[src/rtl/scan_disp_ctl_pkg.sv]
// rtl/scan_disp_ctl_pkg.sv - scan controller state encoding and seven-segment table
package scan_disp_ctl_pkg;

    typedef enum logic [1:0] {
        ST_IDLE  = 2'd0,
        ST_DRIVE = 2'd1,
        ST_BLANK = 2'd2
    } scan_state_t;

    localparam int CNT_W   = 16;
    localparam int NUM_DIG = 8;

    // Segment patterns, bit0 = a .. bit6 = g; 10-15 render as A b C d E F
    localparam logic [6:0] SEG7_TABLE [16] = '{
        7'h3F, 7'h06, 7'h5B, 7'h4F,
        7'h66, 7'h6D, 7'h7D, 7'h07,
        7'h7F, 7'h6F, 7'h77, 7'h7C,
        7'h39, 7'h5E, 7'h79, 7'h71
    };

endpackage

[src/rtl/seg7_dec.sv]
// rtl/seg7_dec.sv - combinational 4-bit code to seven-segment decoder
module seg7_dec
    import scan_disp_ctl_pkg::*;
(
    input  logic [3:0] i_code,
    output logic [6:0] o_seg
);

    assign o_seg = SEG7_TABLE[i_code];

endmodule

[src/rtl/scan_disp_ctl.sv]
// rtl/scan_disp_ctl.sv - 8-digit multiplexed seven-segment scan controller with ghost blanking
module scan_disp_ctl
    import scan_disp_ctl_pkg::*;
#(
    parameter int SCAN_DIV  = 1000,
    parameter int BLANK_CYC = 16
) (
    input  logic        clk,
    input  logic        reset,
    input  logic        enable,
    input  logic [31:0] dig_val,
    input  logic [7:0]  dp_in,
    input  logic        lz_en,
    output logic [6:0]  seg,
    output logic        dp_out,
    output logic [7:0]  com,
    output logic        frame_done
);

    localparam logic [CNT_W-1:0] DRIVE_LOAD = 16'(SCAN_DIV - BLANK_CYC - 1);
    localparam logic [CNT_W-1:0] BLANK_LOAD = 16'(BLANK_CYC - 1);

    scan_state_t      r_state;
    logic [2:0]       r_idx;
    logic [CNT_W-1:0] r_cnt;
    logic [31:0]      r_snap_dig;
    logic [7:0]       r_snap_dp;
    logic             r_snap_lz;
    logic [6:0]       r_seg;
    logic             r_dp_out;
    logic [7:0]       r_com;

    scan_state_t      w_nxt_state;
    logic [2:0]       w_nxt_idx;
    logic [CNT_W-1:0] w_nxt_cnt;
    logic             w_snap_load;
    logic             w_frame_done;
    logic [31:0]      w_snap_dig;
    logic [7:0]       w_snap_dp;
    logic             w_snap_lz;
    logic [3:0]       w_code;
    logic [6:0]       w_dec_seg;
    logic [7:0]       w_lz_mask;
    logic             w_lz_blank;
    logic [6:0]       w_nxt_seg;
    logic             w_nxt_dp;
    logic [7:0]       w_nxt_com;

    always_comb begin
        w_nxt_state  = r_state;
        w_nxt_idx    = r_idx;
        w_nxt_cnt    = r_cnt;
        w_snap_load  = 1'b0;
        w_frame_done = 1'b0;
        if (!enable) begin
            w_nxt_state = ST_IDLE;
            w_nxt_idx   = 3'd0;
            w_nxt_cnt   = '0;
        end else begin
            case (r_state)
                ST_IDLE: begin
                    w_nxt_state = ST_DRIVE;
                    w_nxt_idx   = 3'd0;
                    w_nxt_cnt   = DRIVE_LOAD;
                    w_snap_load = 1'b1;
                end
                ST_DRIVE: begin
                    if (r_cnt == '0) begin
                        w_nxt_state = ST_BLANK;
                        w_nxt_cnt   = BLANK_LOAD;
                    end else begin
                        w_nxt_cnt = r_cnt - 1'b1;
                    end
                end
                ST_BLANK: begin
                    if (r_cnt == '0) begin
                        w_nxt_state = ST_DRIVE;
                        w_nxt_idx   = r_idx + 3'd1;
                        w_nxt_cnt   = DRIVE_LOAD;
                        // Wrapping back to digit 0 is the only point a frame may pick up new data
                        if (r_idx == 3'd7) begin
                            w_snap_load  = 1'b1;
                            w_frame_done = 1'b1;
                        end
                    end else begin
                        w_nxt_cnt = r_cnt - 1'b1;
                    end
                end
                default: begin
                    w_nxt_state = ST_IDLE;
                    w_nxt_idx   = 3'd0;
                    w_nxt_cnt   = '0;
                end
            endcase
        end
    end

    assign w_snap_dig = w_snap_load ? dig_val : r_snap_dig;
    assign w_snap_dp  = w_snap_load ? dp_in   : r_snap_dp;
    assign w_snap_lz  = w_snap_load ? lz_en   : r_snap_lz;
    assign w_code     = w_snap_dig[{w_nxt_idx, 2'b00} +: 4];

    seg7_dec u_seg7_dec (
        .i_code (w_code),
        .o_seg  (w_dec_seg)
    );

    // Digit k is a leading zero when it and every higher digit are zero; digit 0 always shows
    always_comb begin : lz_scan
        logic v_all_zero;
        v_all_zero = 1'b1;
        w_lz_mask  = 8'h00;
        for (int k = NUM_DIG - 1; k >= 1; k--) begin
            v_all_zero   = v_all_zero & (w_snap_dig[4*k +: 4] == 4'd0);
            w_lz_mask[k] = v_all_zero;
        end
    end

    assign w_lz_blank = w_snap_lz & w_lz_mask[w_nxt_idx];

    always_comb begin
        w_nxt_com = 8'hFF;
        w_nxt_seg = 7'd0;
        w_nxt_dp  = 1'b0;
        if (w_nxt_state == ST_DRIVE) begin
            w_nxt_com = ~(8'd1 << w_nxt_idx);
            w_nxt_seg = w_lz_blank ? 7'd0 : w_dec_seg;
            w_nxt_dp  = w_snap_dp[w_nxt_idx];
        end
    end

    always_ff @(posedge clk or negedge reset) begin
        if (!reset) begin
            r_state    <= ST_IDLE;
            r_idx      <= 3'd0;
            r_cnt      <= '0;
            r_snap_dig <= 32'd0;
            r_snap_dp  <= 8'd0;
            r_snap_lz  <= 1'b0;
            r_seg      <= 7'd0;
            r_dp_out   <= 1'b0;
            r_com      <= 8'hFF;
        end else begin
            r_state    <= w_nxt_state;
            r_idx      <= w_nxt_idx;
            r_cnt      <= w_nxt_cnt;
            r_snap_dig <= w_snap_dig;
            r_snap_dp  <= w_snap_dp;
            r_snap_lz  <= w_snap_lz;
            r_seg      <= w_nxt_seg;
            r_dp_out   <= w_nxt_dp;
            r_com      <= w_nxt_com;
        end
    end

    assign seg        = r_seg;
    assign dp_out     = r_dp_out;
    assign com        = r_com;
    assign frame_done = w_frame_done;

endmodule

[config.mk]
export PLATFORM = asap7
export DESIGN_NAME = scan_disp_ctl
export DESIGN_NICKNAME = d
export VERILOG_FILES = /design/src/rtl/scan_disp_ctl_pkg.sv /design/src/rtl/seg7_dec.sv /design/src/rtl/scan_disp_ctl.sv
export SDC_FILE = /design/constraint.sdc
export NUM_CORES = 1
export LEC_CHECK = 0
export ABC_AREA = 1
export BUFFER_PORTS_ARGS = -buffer_cell BUFx2_ASAP7_75t_R
export CELL_PAD_IN_SITES_DETAIL_PLACEMENT = 0
export CELL_PAD_IN_SITES_GLOBAL_PLACEMENT = 1
export CORE_ASPECT_RATIO = 2
export CORE_MARGIN = 1
export CORE_UTILIZATION = 25
export CORNER = BC
export CTS_CLUSTER_SIZE = 14
export DETAILED_ROUTE_END_ITERATION = 6
export PLACE_DENSITY = 0.61
export SETUP_SLACK_MARGIN = 40.0
export SYNTH_ARGS = -nofsm -noshare
export SYNTH_HDL_FRONTEND = slang
export SYNTH_SLANG_ARGS = --single-unit
[constraint.sdc]
# times in ps, capacitances in fF
create_clock -name clk -period 520 [get_ports clk]
set_clock_uncertainty 20 [all_clocks]
set_input_delay 156 -clock clk [delete_from_list [all_inputs] [get_ports clk]]
set_output_delay 156 -clock clk [all_outputs]
set_load 1 [all_outputs]
==> metrics.txt, run 1 <==
status=completed; Seq cells post-synth=78; Routed Antenna Nets=0; setup TNS=0 ps; synth unique cells=28; Die Ht=26.51 µm; FMAX=2.333 GHz; worst-skew pair later-pin latency=44 ps; combinational power share=0.344; Synth warnings=1; maximum root-to-sink buffer count=2; Sw Pwr=0.2618 mW; reg-to-reg slack, setup=91 ps; initial DRC count=71; Pre-antenna DRT Iters=4; Slew Viols, Final=0; Root Buffer=BUFx8; via count=4941; WL/cell=2.078 µm; Setup Fix Bufs, Post-CTS=0; crit path kind=flip-flop to flip-flop; maximum VDD drop=1.608 mV; WHS Endpoint=r_snap_lz; CTS H-tree depth=3; CTS tree=built; ys flop type=DFFASRHQNx1; Initial Util=0.2532; slew margin rel.=0.2547; RR Endpoint=seg[5]; Final setup viols=0; synthesized area=75.10 µm²; number of primary I/O pins=61; synth cell count leaders=INVx1, NOR2x1, DFFASRHQNx1; FP Rows=90; DRC=0; WL final=1.849 mm; top-area cell type share of the netlist area=0.3937; Num CTS Buffers=9; Min Clock Period, post-route=428.6 ps; Final Hold Fails=0; Die Area=377.9 µm²; placed insts=874; part of the power in registers=0.362; Switching Fraction=0.4031; period utilization=0.8243; Hold Crit Depth=1; top-count cell post-synth=INVx1; GRT Total Usage=0.06214; critical-path maximum fanout=25; GR Overflow Total=0; diode count=0; CTS clk-pin slew, worst paths=14 ps; input/output buffers=60; area leader, netlist=DFFASRHQNx1; HP Start=r_snap_lz; Finished Layout Cells=890; critical path required time=531 ps; Syn Area/Cell=0.1320 µm²; hold-fix buffers at CTS=0; P&R area growth vs syn=20.23%; CP Capture Type=flip-flop; worst slew pin tran=238.5 ps; CTS Sinks=78; Synth Instances=569; power density cells=7193 nW/µm²; fraction of registers with async set/reset=1.000; RSZ-0062 raised after global routing=false; DIE WIDTH=14.26 µm; post-DP HPWL=1.509 mm; largest net degree at the start of global routing=50; Reg2Reg Depth=16; Pleak=41.30 nW; share of cells above drive strength 1=0.2183; internal power=0.3876 mW; CP startpoint kind=flip-flop; first-pass GRT wire length=2.803 mm; Critical R2R Launch=r_cnt[0]; Synth area leaders=DFFASRHQNx1, OAI21x1, NOR2x1, NAND2x1, AOI21x1; hold_ws=18.58 ps; Seq/Total Area, Yosys=0.3937; clock share of power=0.295; Via density=5.552; Worst Hold Class=flip-flop to flip-flop; GP Congestion=0.5605; max cap viols=0; post-CTS sizing=0; CORE AREA=296.6 µm²; nets=749; Critical Path AT=440 ps; vias in the first global route=5009
==> cell type report <==
type                            count  area [µm²]
Clock buffer                        9       1.575
Clock inverter                      7       1.356
Fill cell                        1506       206.3
Inverter                           98       4.389
Multi-Input combinational cell    373       39.64
Sequential cell                    78       29.57
Tap cell                          180       5.249
Tie cell                           78       3.412
Timing Repair Buffer               67       5.103
==> flip-flops by register name, indices dropped and copies added (netlist names) <==
signal,flops
dp_out,1
r_snap_dp,8
r_idx,3
r_cnt,16
r_snap_dig,32
com,8
r_state,2
seg,7
r_snap_lz,1
==> power by group through the flow <==
stage | sequential, mW | clock (mW) | combinational (mW)
CTS | 0.235 | 0.197 | 0.226
global route | 0.237 | 0.203 | 0.236
global placement | 0.240 | 0 | 0.226
floorplan | 0.237 | 0 | 0.185
detailed placement | 0.239 | 0 | 0.226
finish | 0.235 | 0.191 | 0.223
==> worst max path at each step <==
stage,depth (start not counted),startpoint,endpoint
6_report,16,r_cnt[0],seg[5]
5_1_grt,16,r_cnt[0],seg[5]
4_1_cts,16,r_cnt[0],seg[5]
3_5_place_dp,17,enable,seg[5]
3_3_place_gp,16,enable,seg[3]
2_1_floorplan,17,enable,seg[5]
==> metrics by stage <==
| step | instance area, µm² | total power [mW] | utilization | setup slack (ps) |
|---|---|---|---|---|
| 3_3_place_gp | 87.36 | 0.4656 | 0.2946 | 50.69 |
| 3_5_place_dp | 87.36 | 0.4652 | 0.2946 | 48.97 |
| 6_report | 90.29 | 0.6494 | 0.3045 | 91.38 |
| 2_1_floorplan | 78.47 | 0.4218 | - | 81.68 |
| 5_1_grt | 90.29 | 0.6758 | 0.3045 | 73.69 |
| 4_1_cts | 90.29 | 0.6584 | 0.3045 | 92.68 |
==> per-layer routing <==
metal / wire [µm] / GRT usage / vias to the layer above
M6: 4 / 0 / 0
M1: - / - / 1989
M3: 1166 / 0.1600 / 128
M5: 65 / 0.02335 / 2
M7: 0 / 0 / -
M4: 64 / 0.01629 / 46
M2: 548 / 0.09614 / 2776
==> worst max-delay path, stage by stage, from the launching register on <==
cell and delay, ps:
DFFASRHQNx1 52, NAND2x2 20, NOR2x2 20, NAND2x2 21, NOR2x2 22, AOI21x1 39
BUFx3 50, NOR3x1 28, NOR2x1 22, NOR2x1 12, NOR2x1 12, AOI21x1 12
NOR2x2 16, NOR2x2 16, NOR2x2 15, NOR3x1 16, NOR2x2 9
==> cell usage in the layout (no fill, tap or decap), types with 3 or more instances in the layout <==
cell type      n
AOI21x1       41
TIEHIx1       78
OAI22x1        6
INVx1         92
INVx2          5
DFFASRHQNx1   78
NOR2x1        79
INVx5          3
BUFx2         60
AO21x1        21
NAND2x2        9
NOR2x2        14
OA21x2        21
OAI21x1       67
BUFx8          9
NAND2x1       64
CKINVDCx5p33   3
AND3x1         7
BUFx3          5
NOR3x1        16
AND2x2        15
==> cell families after synthesis <==
kind of cell	count (synthesis)	share of synthesized area
XOR/XNOR	3	0.006407
buffers and inverters	117	0.07785
flip-flops	78	0.3937
AO/OA/AOI/OAI	162	0.2444
AND/OR/NAND/NOR	208	0.2770
other	1	0.0005824
Note: power is estimated with default switching activity, not from simulation.
==> inputs of run 2 (changes only) <==
clock period = 410 ps   (was 520 ps; I/O delays follow)
==> metrics.txt, run 2 (same netlist as run 1, synthesis figures left out) <==
share of cells above drive strength 1=0.2765 (was 0.2183); Num CTS Buffers=9 (unchanged); Critical Path AT=372 ps (was 440 ps); critical path required time=419 ps (was 531 ps); vias in the first global route=5065 (was 5009); CP startpoint kind=input pin (was flip-flop); Pre-antenna DRT Iters=3 (was 4); CTS Sinks=78 (unchanged); part of the power in registers=0.346 (was 0.362); GR Overflow Total=0 (unchanged); CTS tree=built (unchanged); period utilization=0.8873; # fillers=1536 (was 1506); slew margin rel.=0.5382 (was 0.2547); Root Buffer=BUFx8 (unchanged); Die Ht=26.51 µm (unchanged); top layer in use=M5 (was M6); maximum root-to-sink buffer count=2 (unchanged); internal power=0.5371 mW (was 0.3876 mW); CORE AREA=296.6 µm² (unchanged); Slew Viols, Final=0 (unchanged); status=completed (unchanged); HP Start=r_snap_dig[3] (was r_snap_lz); worst slew pin tran=147.8 ps (was 238.5 ps); max cap viols=0 (unchanged); input/output buffers=60 (unchanged); RSZ-0062 raised after global routing=false (unchanged); combinational power share=0.357 (was 0.344); via count=5210 (was 4941); WL/cell=1.987 µm (was 2.078 µm); Routed Antenna Nets=0 (unchanged); post-DP HPWL=1.466 mm (was 1.509 mm); Largest register FFs=32 (unchanged); Worst Hold Class=flip-flop to flip-flop (unchanged); Routed M2 length=611 µm (was 548 µm); commonest cells after routing, fill and taps aside=INVx1, DFFASRHQNx1, TIEHIx1 (was INVx1, NOR2x1, DFFASRHQNx1, TIEHIx1, OAI21x1); commonest non-fill, non-tap cell in the layout=INVx1 (unchanged); DRC=0 (unchanged); FP Rows=90 (unchanged); Pleak=47.89 nW (was 41.30 nW); hold-fix buffers at CTS=0 (unchanged); Via density=5.566 (was 5.552); first-pass GRT wire length=2.842 mm (was 2.803 mm); power density cells=9053 nW/µm² (was 7193 nW/µm²); M4 WL post-DR=61 µm (was 64 µm); CTS clk-pin slew, worst paths=13 ps (was 14 ps); Most flops, register=r_snap_dig (unchanged); WL final=1.860 mm (was 1.849 mm); critical-path maximum fanout=14 (was 25); initial DRC count=42 (was 71); CP Capture Type=flip-flop (unchanged); Die Area=377.9 µm² (unchanged); GRT Total Usage=0.06208 (was 0.06214); Initial Util=0.2532 (unchanged); GP Congestion=0.5257 (was 0.5605); diode count=0 (unchanged); CTS H-tree depth=3 (unchanged); crit path kind=input pin to flip-flop (was flip-flop to flip-flop); Sw Pwr=0.3225 mW (was 0.2618 mW); reg-to-reg slack, setup=53 ps (was 91 ps); worst-skew pair later-pin latency=42 ps (was 44 ps); FMAX=2.749 GHz; P&R area growth vs syn=26.44% (was 20.23%); hold_ws=17.97 ps (was 18.58 ps); Reg2Reg Depth=18 (was 16); Critical R2R Launch=r_cnt[0] (unchanged); setup TNS=0 ps (unchanged); largest registers=r_snap_dig x32, r_cnt x16 (unchanged); nets=795 (was 749); DIE WIDTH=14.26 µm (unchanged); WHS Endpoint=r_snap_dig[3] (was r_snap_lz); Hold Crit Depth=1 (unchanged); number of primary I/O pins=61 (unchanged); Switching Fraction=0.3751 (was 0.4031); Min Clock Period, post-route=363.8 ps; RR Endpoint=seg[3] (was seg[5]); M3 wire length=1.113 mm (was 1.166 mm); Final Hold Fails=0 (unchanged); Final setup viols=0 (unchanged); maximum VDD drop=1.947 mV (was 1.608 mV); largest net degree at the start of global routing=42 (was 50); clock share of power=0.297 (was 0.295)
==> run 2: cell count changes in the layout (fill, tap and decap cells not counted), sizes merged <==
cell     before  now
BUF          76  125
CKINVDC       3    0
==> run 2: what timing repair did <==
action / in CTS / in global routing
endpoints found under the setup margin: 8 / 8
pin swaps: 3 / 8
setup buffers: 2 / 23
gates cloned: 0 / 0
resized for setup: 3 / 5
==> run 2: final cells by class <==
class | instances | area [µm²] | area share
Clock inverter | 4 | 0.3353 | 0.003531
Multi-Input combinational cell | 373 | 39.99 | 0.4212
Clock buffer | 12 | 2.114 | 0.02226
Tap cell | 180 | 5.249 | 0.05527
Sequential cell | 78 | 29.57 | 0.3114
Inverter | 98 | 4.461 | 0.04698
Tie cell | 78 | 3.412 | 0.03593
Timing Repair Buffer | 113 | 9.827 | 0.1035
==> run 2: routing by layer <==
| metal | up-vias | global-route usage |
|---|---|---|
| M7 | - | 0 |
| M6 | 0 | 0 |
| M5 | 0 | 0.02548 |
| M4 | 45 | 0.01372 |
| M3 | 117 | 0.1502 |
| M2 | 2967 | 0.1082 |
| M1 | 2081 | - |
==> run 2: worst max-delay path by stage <==
stage | endpoint | depth (start not counted) | start
after floorplan | seg[5] | 17 | enable
after global placement | seg[5] | 17 | enable
after detailed placement | seg[5] | 17 | enable
after CTS | seg[5] | 18 | r_cnt[0]
after global routing | seg[3] | 15 | enable
final | seg[3] | 15 | enable
==> run 2: stage by stage <==
step	cells	util	setup WS (ps)	instance area, µm²	power [mW]
floorplan	646	-	30.48	78.95	0.5377
global placement	895	0.3032	2.181	89.91	0.6012
detailed placement	895	0.3032	1.825	89.91	0.6012
CTS	913	0.3124	40.96	92.66	0.8594
global route	936	0.3202	40.15	94.96	0.8923
finish	936	0.3202	46.22	94.96	0.8597
==> run 2: power by group through the flow <==
stage	Sequential [mW]	Clock [mW]	Combinational [mW]
finish	0.297	0.256	0.307
global route	0.299	0.270	0.323
CTS	0.298	0.261	0.300
detailed placement	0.303	0	0.298
global placement	0.303	0	0.298
floorplan	0.300	0	0.238
==> run 2: critical path, stage by stage <==
cell	delay, ps
BUFx2	22
AND2x2	22
INVx1	15
NOR2x1	17
BUFx6f	20
AND2x2	21
NOR2x1	13
NOR2x1	16
AOI21x1	14
AOI21x1	14
INVx1	14
NAND2x2	16
NAND2x1	16
OAI21x1	11
NOR2x2	7
==> inputs of run 3 (changes only) <==
CAP_MARGIN = 20   (was unset)
CELL_PAD_IN_SITES_DETAIL_PLACEMENT = 2   (was 0)
CELL_PAD_IN_SITES_GLOBAL_PLACEMENT = 2   (was 1)
PLACE_DENSITY = 0.68   (was 0.61)
==> metrics.txt, run 3 (same netlist as run 1, synthesis figures left out) <==
status=completed (unchanged); CP Capture Type=flip-flop (unchanged); DRC=0 (unchanged); WL final=2.002 mm (was 1.860 mm); HP Start=r_snap_dig[3] (unchanged); Reg2Reg Depth=17 (was 18); Min Clock Period, post-route=364.0 ps (was 363.8 ps); Final Hold Fails=0 (unchanged); part of the power in registers=0.349 (was 0.346); Post-DP Area=90.99 µm² (was 89.91 µm²); power density cells=8891 nW/µm² (was 9053 nW/µm²); critical-path maximum fanout=13 (was 14); Num CTS Buffers=9 (unchanged); setup TNS=0 ps (unchanged); Pre-antenna DRT Iters=3 (unchanged); DIE WIDTH=14.26 µm (unchanged); Die Area=377.9 µm² (unchanged); share of cells above drive strength 1=0.2887 (was 0.2765); Initial Util=0.2532 (unchanged); nets=808 (was 795); largest registers=r_snap_dig x32, r_cnt x16 (unchanged); Slew Viols, Final=0 (unchanged); RSZ-0062 raised after global routing=false (unchanged); reg-to-reg slack, setup=53 ps (about the same); period utilization=0.8878 (was 0.8873); Worst Hold Class=flip-flop to flip-flop (unchanged); crit path kind=input pin to flip-flop (unchanged); Switching Fraction=0.3929 (was 0.3751); commonest non-fill, non-tap cell in the layout=INVx1 (unchanged); number of primary I/O pins=61 (unchanged); final core occ=0.3240 (was 0.3202); # fillers=1756 (was 1536); post-DP HPWL=1.606 mm (was 1.466 mm); maximum root-to-sink buffer count=2 (unchanged); GR Overflow Total=0 (unchanged); first-pass GRT wire length=2.983 mm (was 2.842 mm); GRT Total Usage=0.06559 (was 0.06208); CTS tree=built (unchanged); CP startpoint kind=input pin (unchanged); FMAX=2.747 GHz (was 2.749 GHz); worst slew pin tran=125.7 ps (was 147.8 ps); diode count=0 (unchanged); GP Congestion=0.5416 (was 0.5257); Critical Path AT=373 ps (was 372 ps); commonest cells after routing, fill and taps aside=INVx1, DFFASRHQNx1, TIEHIx1 (unchanged); hold-fix buffers at CTS=0 (unchanged); WHS Endpoint=r_snap_dig[3] (unchanged); max cap viols=0 (unchanged); Sw Pwr=0.3357 mW (was 0.3225 mW); CORE AREA=296.6 µm² (unchanged); P&R area growth vs syn=27.94% (was 26.44%); Root Buffer=BUFx8 (unchanged); Largest register FFs=32 (unchanged); Routed Antenna Nets=0 (unchanged); critical path required time=419 ps (about the same); largest net degree at the start of global routing=32 (was 42); CTS H-tree depth=3 (unchanged); Via density=5.547 (was 5.566); Hold Crit Depth=1 (unchanged); via count=5264 (was 5210); slew margin rel.=0.6073 (was 0.5382); RR Endpoint=seg[5] (was seg[3]); CTS clk-pin slew, worst paths=14 ps (was 13 ps); FP Rows=90 (unchanged); Critical R2R Launch=r_cnt[2] (was r_cnt[0]); WL/cell=2.110 µm (was 1.987 µm); Most flops, register=r_snap_dig (unchanged); Die Ht=26.51 µm (unchanged); post-route cell area=96.08 µm² (was 94.96 µm²); combinational power share=0.380 (was 0.357); internal power=0.5185 mW (was 0.5371 mW); maximum VDD drop=2.328 mV (was 1.947 mV); vias in the first global route=5485 (was 5065); initial DRC count=55 (was 42); CTS Sinks=78 (unchanged); input/output buffers=60 (unchanged); worst-skew pair later-pin latency=44 ps (was 42 ps); clock share of power=0.272 (was 0.297); Pleak=48.28 nW (was 47.89 nW); Final setup viols=0 (unchanged)
[run 3: cell count changes in the layout (fill, tap and decap cells not counted), sizes merged]
| cell | previous run | this run |
|---|---|---|
| CKINVDC | 0 | 1 |
| BUF | 125 | 136 |
| INV | 102 | 103 |
[run 3: worst max-delay path: stages]
cell and delay [ps]:
BUFx2 20, AND2x2 21, INVx1 13, BUFx10 22
BUFx12f 19, OAI21x1 7, INVx1 10, NOR2x1 13
BUFx3 18, OAI22x1 11, OAI21x1 13, NAND2x2 21
OAI21x1 15, NOR2x1 11, NOR2x1 13, NOR2x2 8
[run 3: final cells by class]
type                       count  area [µm²]  share of cell area
multi-input combinational    373       39.99              0.4162
sequential                    78       29.57              0.3077
timing repair buffer         126       11.01              0.1146
tap                          180       5.249             0.05463
inverter                      98       4.461             0.04643
tie                           78       3.412             0.03551
clock buffer                  10       1.648             0.01715
clock inverter                 6      0.7436            0.007739
[run 3: worst max path at each step]
stage / depth (start not counted) / slack [ps] / end / start
final: 16 / 46 / seg[3] / enable
after global routing: 16 / 39 / seg[5] / r_cnt[8]
after CTS: 16 / 40 / seg[6] / r_cnt[0]
after detailed placement: 16 / 2 / seg[3] / enable
after global placement: 16 / 2 / seg[3] / enable
after floorplan: 17 / 30 / seg[5] / enable
[run 3: routing by layer]
metal  vias up  routed length, µm  track usage  part of all wire
M1        2107                  -            -                 -
M2        2985                643       0.1085              0.32
M3         132               1220       0.1645              0.61
M4          40                 75      0.01660             0.037
M5           0                 63      0.02345             0.031
M6           0                  0            0                 0
M7           -                  0            0                 0
[run 3: power groups by stage]
stage	Clock (mW)	Sequential, mW	Combinational [mW]
after floorplan	0	0.300	0.238
after global placement	0	0.305	0.309
after detailed placement	0	0.304	0.311
after CTS	0.237	0.299	0.313
after global routing	0.247	0.300	0.342
final	0.232	0.298	0.324
[run 3: stage by stage]
step / worst slack, ps / std cells / power [mW] / hold WS, ps
final: 46.01 / 949 / 0.8543 / 18.01
after global routing: 39.31 / 949 / 0.8883 / 20.02
after CTS: 40.19 / 929 / 0.8499 / 18.63
after detailed placement: 2.306 / 910 / 0.6152 / 18.42
after global placement: 1.762 / 910 / 0.6136 / 17.53
after floorplan: 30.48 / 646 / 0.5377 / 15.74
[run 3: what timing repair did]
item                       CTS  global route
setup buffers                3            19
hold endpoints to repair     0             0
setup endpoints to repair    8             8
pin swaps                    1            11
gates cloned                 0             1
gates resized for setup      1             9
